File: src/rtl/serial_operand_driver_pkg.sv
`default_nettype none
// ============================================================================
// Module      : serial_operand_driver_pkg
// Description : Shared state encoding and counter sizing for serial_operand_driver.
// Revision    : 1.0 - initial release
// ============================================================================
package serial_operand_driver_pkg;

  typedef enum logic [1:0] {
    ST_IDLE  = 2'd0,
    ST_SHIFT = 2'd1,
    ST_HOLD  = 2'd2
  } state_t;

  // Counter must reach WIDTH+RET_LAT-1; one extra code keeps clog2 safe for small sums.
  function automatic int cnt_width(input int width, input int ret_lat);
    return $clog2(width + ret_lat + 1);
  endfunction

endpackage
`default_nettype wire

File: src/rtl/serial_operand_driver_piso_shift_reg.sv
`default_nettype none
// ============================================================================
// Module      : piso_shift_reg
// Description : Parallel-load register shifted out LSB first, zero-filling from the MSB.
// Revision    : 1.0 - initial release
// ============================================================================
module piso_shift_reg #(
  parameter int WIDTH = 4
) (
  input  logic             clock,
  input  logic             clear_i,
  input  logic             load_i,
  input  logic             shift_i,
  input  logic [WIDTH-1:0] data_i,
  output logic             bit_o
);

  logic [WIDTH-1:0] data_q;

  always_ff @(posedge clock) begin
    if (clear_i) begin
      data_q <= '0;
    end else if (load_i) begin
      data_q <= data_i;
    end else if (shift_i) begin
      data_q <= {1'b0, data_q[WIDTH-1:1]};
    end
  end

  assign bit_o = data_q[0];

endmodule
`default_nettype wire

File: src/rtl/serial_operand_driver.sv
`default_nettype none
// ============================================================================
// Module      : serial_operand_driver
// Description : Drives two operands bit-serially into an adder and collects the
//               returned serial sum and final carry. Optional macro SELF_CHECK_EN
//               adds a reference adder that flags disagreement on mismatch.
// Revision    : 1.0 - initial release
// ============================================================================
module serial_operand_driver
  import serial_operand_driver_pkg::*;
#(
  parameter int WIDTH   = 4,
  parameter int RET_LAT = 1
) (
  input  logic             clock,
  input  logic             reset,
  input  logic             in_valid,
  output logic             in_ready,
  input  logic [WIDTH-1:0] a_in,
  input  logic [WIDTH-1:0] b_in,
  output logic             shift_cont,
  output logic             s_a,
  output logic             s_b,
  input  logic             sum_in,
  input  logic             carry_in,
  output logic             res_valid,
  input  logic             res_ready,
  output logic [WIDTH-1:0] result,
  output logic             carry_out,
  output logic             mismatch
);

  localparam int               CNT_W    = cnt_width(WIDTH, RET_LAT);
  localparam logic [CNT_W-1:0] LAST_CNT = CNT_W'(WIDTH + RET_LAT - 1);

  state_t           state_q, state_d;
  logic [CNT_W-1:0] cnt_q, cnt_d;
  logic [WIDTH-1:0] result_q, result_d;
  logic             carry_q, carry_d;
  logic             res_valid_q, res_valid_d;
  logic             shift_cont_q, shift_cont_d;
  logic             load_op, shift_op, last_cyc, capture_en;
  logic [WIDTH-1:0] collected;

  assign last_cyc  = (cnt_q == LAST_CNT);
  assign collected = {sum_in, result_q[WIDTH-1:1]};

  // The first RET_LAT shift cycles carry no returned sum bit yet.
  generate
    if (RET_LAT == 0) begin : g_cap_always
      assign capture_en = 1'b1;
    end else begin : g_cap_delayed
      assign capture_en = (cnt_q >= CNT_W'(RET_LAT));
    end
  endgenerate

  piso_shift_reg #(.WIDTH(WIDTH)) u_piso_a (
    .clock   (clock),
    .clear_i (~reset),
    .load_i  (load_op),
    .shift_i (shift_op),
    .data_i  (a_in),
    .bit_o   (s_a)
  );

  piso_shift_reg #(.WIDTH(WIDTH)) u_piso_b (
    .clock   (clock),
    .clear_i (~reset),
    .load_i  (load_op),
    .shift_i (shift_op),
    .data_i  (b_in),
    .bit_o   (s_b)
  );

  always_comb begin
    state_d      = state_q;
    cnt_d        = cnt_q;
    result_d     = result_q;
    carry_d      = carry_q;
    res_valid_d  = res_valid_q;
    shift_cont_d = 1'b0;
    load_op      = 1'b0;
    shift_op     = 1'b0;
    case (state_q)
      ST_IDLE: begin
        if (in_valid) begin
          load_op      = 1'b1;
          cnt_d        = '0;
          result_d     = '0;
          carry_d      = 1'b0;
          shift_cont_d = 1'b1;
          state_d      = ST_SHIFT;
        end
      end
      ST_SHIFT: begin
        shift_op     = 1'b1;
        shift_cont_d = 1'b1;
        cnt_d        = cnt_q + 1'b1;
        if (capture_en) begin
          result_d = collected;
        end
        if (last_cyc) begin
          carry_d      = carry_in;
          res_valid_d  = 1'b1;
          shift_cont_d = 1'b0;
          cnt_d        = '0;
          state_d      = ST_HOLD;
        end
      end
      ST_HOLD: begin
        if (res_ready) begin
          res_valid_d = 1'b0;
          state_d     = ST_IDLE;
        end
      end
      default: state_d = ST_IDLE;
    endcase
  end

  always_ff @(posedge clock) begin
    if (!reset) begin
      state_q      <= ST_IDLE;
      cnt_q        <= '0;
      result_q     <= '0;
      carry_q      <= 1'b0;
      res_valid_q  <= 1'b0;
      shift_cont_q <= 1'b0;
    end else begin
      state_q      <= state_d;
      cnt_q        <= cnt_d;
      result_q     <= result_d;
      carry_q      <= carry_d;
      res_valid_q  <= res_valid_d;
      shift_cont_q <= shift_cont_d;
    end
  end

  assign in_ready   = (state_q == ST_IDLE);
  assign shift_cont = shift_cont_q;
  assign res_valid  = res_valid_q;
  assign result     = result_q;
  assign carry_out  = carry_q;

`ifdef SELF_CHECK_EN
  logic [WIDTH:0] ref_q;
  logic           mismatch_q;

  always_ff @(posedge clock) begin
    if (!reset) begin
      ref_q      <= '0;
      mismatch_q <= 1'b0;
    end else if (load_op) begin
      ref_q      <= {1'b0, a_in} + {1'b0, b_in};
      mismatch_q <= 1'b0;
    end else if ((state_q == ST_SHIFT) && last_cyc) begin
      mismatch_q <= ({carry_in, collected} != ref_q);
    end
  end

  assign mismatch = mismatch_q;
`else
  assign mismatch = 1'b0;
`endif

endmodule
`default_nettype wire

File: config.mk
export PLATFORM = ihp-sg13g2
export DESIGN_NAME = serial_operand_driver
export DESIGN_NICKNAME = d
export VERILOG_FILES = /design/src/rtl/serial_operand_driver_pkg.sv /design/src/rtl/serial_operand_driver_piso_shift_reg.sv /design/src/rtl/serial_operand_driver.sv
export SDC_FILE = /design/constraint.sdc
export NUM_CORES = 1
export LEC_CHECK = 0
export BUFFER_PORTS_ARGS = -buffer_cell sg13g2_buf_2
export CELL_PAD_IN_SITES_DETAIL_PLACEMENT = 0
export CELL_PAD_IN_SITES_GLOBAL_PLACEMENT = 2
export CORE_MARGIN = 35
export CORE_UTILIZATION = 36
export CTS_BUF_LIST = sg13g2_buf_2
export DETAILED_ROUTE_END_ITERATION = 8
export GPL_TIMING_DRIVEN = 0
export PLACE_DENSITY_LB_ADDON = 0.1
export SETUP_SLACK_MARGIN = 0.2
export SKIP_CTS_REPAIR_TIMING = 1
export SLEW_MARGIN = 20
export SYNTH_ARGS = -nofsm -noshare
export SYNTH_HDL_FRONTEND = slang
export SYNTH_SLANG_ARGS = --single-unit
File: constraint.sdc
create_clock -name clock -period 0.9 [get_ports clock]
set_input_delay 0.18 -clock clock [delete_from_list [all_inputs] [get_ports clock]]
set_output_delay 0.18 -clock clock [all_outputs]
set_load 0.005 [all_outputs]
==> impl_metrics.tcl, run 1 <==
set metrics [dict create \
    clockBufferDepth 2 \
    post_synth_num_cell_types 25 \
    timing.final.crit_share_pct 97.5 \
    synth.mux.area_fraction_pct 4.98 \
    core.rowCount 18 \
    grt_remaining_overflow 0 \
    yosysMostFrequentCell "dfrbpq_1" \
    areaGrowthSynthToFinish_pct 35.3 \
    synth_sequential_area_ratio_pct 53.7 \
    synth.ff_latch_count 20 \
    post_synthesis_share_of_cell_area_spent_on_and_or_nand_and_nor_gates_pct 21.8 \
    die_span_y_um 141 \
    finalSetupViolations 0 \
    number_of_synthesis_warnings 1 \
    finalWirelength_mm 3.98 \
    cts_root_buffer "buf_2" \
    fin_crit_ns 0.877 \
    antennaDiodeCount 0 \
    cts_tree "done" \
    grt_pass1_wl_mm 5.65 \
    synth_top_area_cells "dfrbpq_1 54%, o21ai_1 8.0%, a21oi_1 6.5%" \
    startpoint "state_q[0]" \
    regToRegEndpoint "cnt_q[2]" \
    r2r_slack_ns 0.02 \
    finish.cell_count_without_fillers 173 \
    clk-insertion-delay-late_ns 0.20 \
    grt_pass1_vias 881 \
    crit_path_arrival_time_ns 0.95 \
    number_of_remaining_drc_errors 0 \
    final_layout_size_suffix_gt1_share_pct 29.5 \
    skew_ns 0.00664 \
    numCtsBuffers 5 \
    setup_ws_ns 0.0227 \
    critPathKind "flip-flop to flip-flop" \
    design.portCount 25 \
    wire_per_inst_um 23.0 \
    hold_path_depth 3 \
    p_per_area_nw_per_um2 739 \
    cts_num_sinks 20 \
    status "complete, no violations" \
    setup_crit_start_kind "flip-flop" \
    well_tap_count 0 \
    p_leak_uw 0.159 \
    fillerInstances 291 \
    timing.hold.worst.start "b_in[3]" \
    post-synth-top-area-fraction_pct 53.7 \
    chipWidth_um 141 \
    peakVddDrop_mv 5.86 \
    gp_congestion 0.493 \
    slew_violations 0 \
    dominantRegCellSynth "dfrbpq_1" \
    yosys-top-cells-count "20 x dfrbpq_1, 16 x o21ai_1, 13 x a21oi_1, 10 x nor2_1, 9 x and2_1" \
    effective_utilization_at_floorplan_pct 37.7 \
    detail-route-antenna-nets 0 \
    dieArea_sq_um 19900 \
    holdPathEnd "u_piso_b.data_q[3]" \
    pins_over_their_fanout_limit 0 \
    cts-htree-levels 2 \
    slew_margin_rel_pct 92.1 \
    antenna_violations_before_repair 0 \
    grt_max_degree 9 \
    r2r_cells 5 \
    portBuffers 23 \
    cts.reportedPaths.clkPinSlew_ns 0.06 \
    dpl.hpwl_mm 3.09 \
    total_via_count_after_detailed_routing 853 \
    critical_path_required_ns 0.98 \
    synth_area_per_cell_sq_um 16.7 \
    netlist_area_pre_place_sq_um 1820 \
    final_core_occ_pct 51.1 \
    hold_viol_final 0 \
    syn-instance-count 109 \
    timing.critical_path.fanout_max 6 \
    grt_use_total_pct 2.69 \
    grt_setup_unrepaired "true" \
    synthDominantAreaCellType "dfrbpq_1" \
    detailedPlace.worstSlack_ns -0.115 \
    first_iter_violations 21 \
    synth_compound_gate_area_share_pct 15.7 \
    fmax_mhz 1140 \
    dp_cells 153 \
    worst_setup_path_end_kind "flip-flop" \
    largest_family_of_logic_cells_by_synthesized_area "simple AND/OR/NAND/NOR gates" \
    floorplan.core_area_sq_um 4830 \
    timing.hold.ws_ns 0.155 \
    critical_path.reg2reg.startpoint "state_q[0]" \
    final_net_count 187 \
    routed_via_density 4.93 \
    worstMarginPinSlew_ns 0.198 \
    max_cap_violations 0 \
    min_path_type "input pin to flip-flop" \
    detail_route.first_pass.iterations 4 \
    synthXorXnorAreaFrac_pct 0.796 \
]
==> routing by layer <==
layer | part of all wire [%] | wire length [um] | track usage, %
Metal5 | 0 | 0 | 0
Metal4 | 1.1 | 42 | 0
Metal3 | 43 | 1710 | 4.58
Metal2 | 56 | 2230 | 6.38
==> registers in the layout, indices dropped and copies added, names as in the netlist <==
| register | flops |
|---|---|
| result | 4 |
| u_piso_a.data_q | 4 |
| shift_cont | 1 |
| state_q | 2 |
| carry_out | 1 |
| res_valid | 1 |
| cnt_q | 3 |
| u_piso_b.data_q | 4 |
==> cells in the final DEF (no fill, tap or decap), drive strengths merged, types with 5 or more instances in the layout <==
cell	instances
nand3	5
a21oi	13
nor2	11
tiehi	20
mux2	5
dfrbpq	20
nand2b	8
buf	48
o21ai	16
and2	9
==> how the worst max path moves through the flow <==
stage | endpoint | slack, ns | cells past startpoint
after CTS | u_piso_b.data_q[1] | -0.10 | 5
after global placement | shift_cont | -0.04 | 4
after floorplan | state_q[1] | 0.14 | 4
final | cnt_q[2] | 0.02 | 5
after detailed placement | cnt_q[2] | -0.11 | 5
after global routing | cnt_q[2] | -0.03 | 5
==> area by class of cell <==
cell class | count | area [sq um] | area share [%]
sequential | 20 | 991 | 40.1
multi-input combinational | 81 | 806 | 32.6
timing repair buffer | 38 | 397 | 16.1
tie | 21 | 152 | 6.18
clock buffer | 7 | 63.5 | 2.57
buffer | 3 | 38.1 | 1.54
inverter | 3 | 20.0 | 0.809
==> where the power goes <==
part           internal (uW)  switching (uW)
logic                    106             102
registers               1250            17.3
clock network            153             198
total                   1510             317
==> logic make-up after synthesis <==
group | after synthesis
and+or+nand+nor | 44
AOI/OAI and AO/OA | 31
DFF | 20
buffers and inverters | 6
muxes | 5
other | 2
xor gates and xnor gates | 1
==> metrics by stage <==
step                      area [sq um]  total power (uW)  TNS (ns)
after floorplan                   1990              1400         0
after global placement            2200              1460    -0.230
after detailed placement          2210              1460     -1.30
after CTS                         2280              1810    -0.857
after global routing              2470              1900   -0.0273
final                             2470              1820         0
==> critical path: stages (launching register included) <==
cell and delay, ns:
dfrbpq_2 0.22, buf_8 0.09, buf_16 0.07, o21ai_1 0.17
a22oi_1 0.14, nor2_2 0.07
(Power assumes the default switching activity.)
==> inputs of run 2 (changes only) <==
==> constraint.sdc (replaced) <==
create_clock -name clock -period 0.9 [get_ports clock]
set_input_delay 0.18 -clock clock [delete_from_list [all_inputs] [get_ports clock]]
set_output_delay 0.18 -clock clock [all_outputs]
set_load 0.02 [all_outputs]
==> impl_metrics.tcl, run 2 (same netlist as run 1, synthesis figures left out) <==
set metrics [dict create \
    clockBufferDepth 2 \
    crit_path_arrival_time_ns 0.91 \
    routed_via_density 5.06 \
    max_cap_violations 0 \
    wire_per_inst_um 22.2 \
    floorplan.core_area_sq_um 4830 \
    antenna_violations_before_repair 0 \
    areaGrowthSynthToFinish_pct 43.5 \
    fin_crit_ns 0.833 \
    most_common_cell_after_layout_fill_and_taps_aside "buf_2" \
    wirelength_metal2_mm 2.11 \
    netSwitchingPower_uw 335 \
    pins_over_their_fanout_limit 0 \
    gp_congestion 0.505 \
    timing.final.crit_share_pct 92.5 \
    total_via_count_after_detailed_routing 906 \
    antennaDiodeCount 0 \
    detail-route-antenna-nets 0 \
    timing.hold.ws_ns 0.160 \
    clock_power_share_pct 19.9 \
    timing.critical_path.fanout_max 4 \
    timing.hold.worst.start "a_in[3]" \
    p_int_uw 1550 \
    worst_setup_path_end_kind "flip-flop" \
    status "complete, no violations" \
    r2r_slack_ns 0.07 \
    core.rowCount 18 \
    p_per_area_nw_per_um2 721 \
    cts_tree "done" \
    cts-htree-levels 2 \
    skew_ns 0.00986 \
    min_path_type "input pin to flip-flop" \
    well_tap_count 0 \
    final_layout_size_suffix_gt1_share_pct 32.4 \
    r2r_cells 5 \
    critical_path.reg2reg.startpoint "state_q[0]" \
    numCtsBuffers 5 \
    slew_margin_rel_pct 92.5 \
    p_leak_uw 0.154 \
    routed_wl_metal3_mm 1.85 \
    effective_utilization_at_floorplan_pct 37.7 \
    cts_root_buffer "buf_2" \
    critPathKind "flip-flop to flip-flop" \
    final_total_negative_setup_slack_ns 0 \
    peakVddDrop_mv 7.13 \
    grt_pass1_wl_mm 5.70 \
    dpl.hpwl_mm 3.01 \
    grt_remaining_overflow 0 \
    first_iter_violations 48 \
    cp_slowest_cell "dfrbpq_2" \
    finalWirelength_mm 3.98 \
    slew_violations 0 \
    regToRegEndpoint "result[2]" \
    cts.reportedPaths.clkPinSlew_ns 0.07 \
    critical_path_cell_by_cell "buf_1, nor2_1, nor2_2, nand2_2, mux2_1" \
    worstMarginPinSlew_ns 0.189 \
    max_stage_delay_ns 0.22 \
    power_switching_share_pct 17.8 \
    cts_num_sinks 20 \
    design.portCount 25 \
    combPwrFrac_pct 12.8 \
    hold_viol_final 0 \
    final_net_count 192 \
    die_span_y_um 141 \
    grt_setup_unrepaired "true" \
    number_of_remaining_drc_errors 0 \
    power.sequential.fraction_pct 67.3 \
    finalSetupViolations 0 \
    hold_path_depth 3 \
    clk-insertion-delay-late_ns 0.19 \
    grt_use_total_pct 2.63 \
    holdPathEnd "u_piso_a.data_q[3]" \
    metal4_wirelength_um 10 \
    setup_crit_start_kind "flip-flop" \
    grt_max_degree 9 \
    grt_pass1_vias 876 \
    detail_route.first_pass.iterations 3 \
    dieArea_sq_um 19900 \
    portBuffers 23 \
    critical_path_required_ns 0.98 \
    final_core_occ_pct 54.1 \
    fmax_mhz 1200 \
    chipWidth_um 141 \
    final_cell_mix "25 x buf_2, 20 x tiehi, 18 x buf_1" \
]
## run 2: cell count changes in the layout (fill, tap and decap cells not counted), sizes merged
cell,delta
buf,+6
## run 2: power by group through the flow
| stage | Combinational [uW] | Clock, uW | Sequential, uW |
|---|---|---|---|
| after floorplan | 116 | 0 | 1290 |
| after global placement | 184 | 0 | 1290 |
| after detailed placement | 186 | 0 | 1290 |
| after CTS | 187 | 394 | 1260 |
| after global routing | 265 | 419 | 1270 |
| final | 241 | 375 | 1270 |
## run 2: through the flow
step / area (sq um) / power [uW] / instances / worst slack [ns]
6_report: 2620 / 1890 / 179 / 0.0672
5_1_grt: 2620 / 1950 / 179 / 0.0190
4_1_cts: 2290 / 1840 / 161 / -0.0737
3_5_place_dp: 2220 / 1470 / 153 / -0.0941
3_3_place_gp: 2200 / 1470 / 151 / -0.0549
2_1_floorplan: 1990 / 1410 / 128 / 0.136
## run 2: critical path: cells and delay by family (launching register included)
kind / cells / cell delay (ns)
buf+inv: 1 / 0.09
flops: 1 / 0.22
mux: 1 / 0.16
simple gates: 3 / 0.25
## run 2: how the worst max path moves through the flow
stage          depth (start not counted)                  to        from  slack [ns]
6_report                               5           result[2]  state_q[0]        0.07
5_1_grt                                5          state_q[1]  state_q[0]        0.02
4_1_cts                                5  u_piso_a.data_q[0]  state_q[0]       -0.07
3_5_place_dp                           5            cnt_q[1]       reset       -0.09
3_3_place_gp                           4          shift_cont       reset       -0.05
2_1_floorplan                          4          state_q[1]  state_q[0]        0.14
## run 2: routing by layer
layer   up-vias  share of wire, %  track usage [%]
Metal5        -                 0                0
Metal4        0              0.25                0
Metal3        2                47             4.44
Metal2      395                53             6.29
Metal1      509                 -                -
## run 2: cell type report
type,count,area [sq um]
multi-input cells,81,815
clock buffers,8,72.6
flip-flops and latches,20,1000
tie cells,21,152
plain buffers,3,38.1
inverters,3,18.1
fillers,285,2220
repair buffers,43,519
==> inputs of run 3 (changes only) <==
--- a/config.mk
+++ b/config.mk
@@ -14,6 +14,7 @@
 export DETAILED_ROUTE_END_ITERATION = 8
 export GPL_TIMING_DRIVEN = 0
 export PLACE_DENSITY_LB_ADDON = 0.1
+export RECOVER_POWER = 100
 export SETUP_SLACK_MARGIN = 0.2
 export SKIP_CTS_REPAIR_TIMING = 1
 export SLEW_MARGIN = 20
==> impl_metrics.tcl, run 3 (same netlist as run 1, synthesis figures left out) <==
set metrics [dict create \
    fmax_mhz 1200 \
    number_of_remaining_drc_errors 0 \
    critPathKind "flip-flop to flip-flop" \
    final_core_occ_pct 53.8 \
    finish.cell_count_without_fillers 179 \
    hold_viol_final 0 \
    die_span_y_um 141 \
    cts_tree "done" \
    first_iter_violations 46 \
    detailedPlace.worstSlack_ns -0.0941 \
    critical_path_required_ns 0.98 \
    skew_ns 0.00983 \
    core.rowCount 18 \
    wire_per_inst_um 22.2 \
    worstMarginPinSlew_ns 0.188 \
    gp_congestion 0.505 \
    most_common_cell_after_layout_fill_and_taps_aside "buf_2" \
    wirelength_metal2_mm 2.10 \
    grt_max_degree 9 \
    status "complete, no violations" \
    portBuffers 23 \
    numCtsBuffers 5 \
    timing.critical_path.max_delay_family "simple AND/OR/NAND/NOR gates" \
    timing.final.crit_share_pct 92.5 \
    cp_slowest_cell "dfrbpq_2" \
    floorplan.core_area_sq_um 4830 \
    effective_utilization_at_floorplan_pct 37.7 \
    routed_wl_metal3_mm 1.85 \
    slew_violations 0 \
    final_cell_mix "24 x buf_2, 20 x tiehi, 19 x buf_1" \
    total_power_uw 1880 \
    peakVddDrop_mv 8.37 \
    seqCellArea_sq_um 987 \
    dieArea_sq_um 19900 \
    grt_use_total_pct 2.63 \
    final_layout_size_suffix_gt1_share_pct 27.4 \
    dpl.hpwl_mm 3.01 \
    max_stage_delay_ns 0.22 \
    timing.critical_path.fanout_max 4 \
    setup_ws_ns 0.0672 \
    fin_crit_ns 0.833 \
    slew_margin_rel_pct 92.5 \
    fillerInstances 291 \
    setup_crit_start_kind "flip-flop" \
    detail-route-antenna-nets 0 \
    finalWirelength_mm 3.97 \
    detail_route.first_pass.iterations 3 \
    p_per_area_nw_per_um2 724 \
    grt_setup_unrepaired "true" \
    well_tap_count 0 \
    min_path_type "input pin to flip-flop" \
    p_leak_uw 0.153 \
    metal4_wirelength_um 10 \
    cts-htree-levels 2 \
    grt_pass1_vias 876 \
    critical_path_cell_by_cell "buf_1, nor2_1, nor2_2, nand2_2, mux2_1" \
    chipWidth_um 141 \
    cts_num_sinks 20 \
    routed_via_density 5.05 \
    grt_remaining_overflow 0 \
    worst_setup_path_end_kind "flip-flop" \
    final_net_count 192 \
    design.portCount 25 \
    finalSetupViolations 0 \
    cts.reportedPaths.clkPinSlew_ns 0.07 \
    crit_path_arrival_time_ns 0.91 \
    clockBufferDepth 2 \
    dp_cells 153 \
    antennaDiodeCount 0 \
    grt_pass1_wl_mm 5.70 \
    final_total_negative_setup_slack_ns 0 \
    pins_over_their_fanout_limit 0 \
    multi_input_area_sq_um 815 \
    critical_path_buf_inv_count 1 \
    antenna_violations_before_repair 0 \
    areaGrowthSynthToFinish_pct 42.6 \
    total_via_count_after_detailed_routing 904 \
    clk-insertion-delay-late_ns 0.19 \
    max_cap_violations 0 \
    cts_root_buffer "buf_2" \
]
==> run 3: layout make-up <==
| class | instances | share of cell area [%] |
|---|---|---|
| Sequential cell | 20 | 38.0 |
| Multi-Input combinational cell | 81 | 31.3 |
| Timing Repair Buffer | 43 | 19.9 |
| Tie cell | 21 | 5.86 |
| Clock buffer | 8 | 2.79 |
| Buffer | 3 | 1.47 |
| Inverter | 3 | 0.698 |
==> run 3: worst paths after layout <==
| kind | startpoint | end | slack, ns | cells past startpoint |
|---|---|---|---|---|
| setup / recovery | state_q[0] | result[2] | 0.07 | 5 |
| hold / removal | a_in[3] | u_piso_a.data_q[3] | 0.16 | 3 |
| setup reg to reg | state_q[0] | result[2] | 0.07 | 5 |
| hold reg to reg | u_piso_b.data_q[3] | u_piso_b.data_q[3] | 0.31 | 2 |
==> run 3: power breakdown <==
part	total [uW]	switching [uW]	internal, uW
Combinational	240	114	126
Clock	375	201	174
Sequential	1270	19.4	1250
Total	1880	335	1550
==> run 3: through the flow <==
| step | hold WS (ns) | cell area [sq um] |
|---|---|---|
| finish | 0.160 | 2600 |
| global route | 0.138 | 2600 |
| CTS | 0.151 | 2290 |
| detailed placement | 0.297 | 2220 |
| global placement | 0.293 | 2200 |
| floorplan | 0.280 | 1990 |
==> run 3: worst min-delay path: stages <==
cell and delay (ns):
buf_2 0.06, nand3_1 0.04, a21oi_1 0.05
==> run 3: per-layer routing <==
layer   share of wire, %  vias up  GRT usage [%]
Metal1                 -      509              -
Metal2                53      393           6.29
Metal3                47        2           4.44
Metal4              0.25        0              0
Metal5                 0        -              0
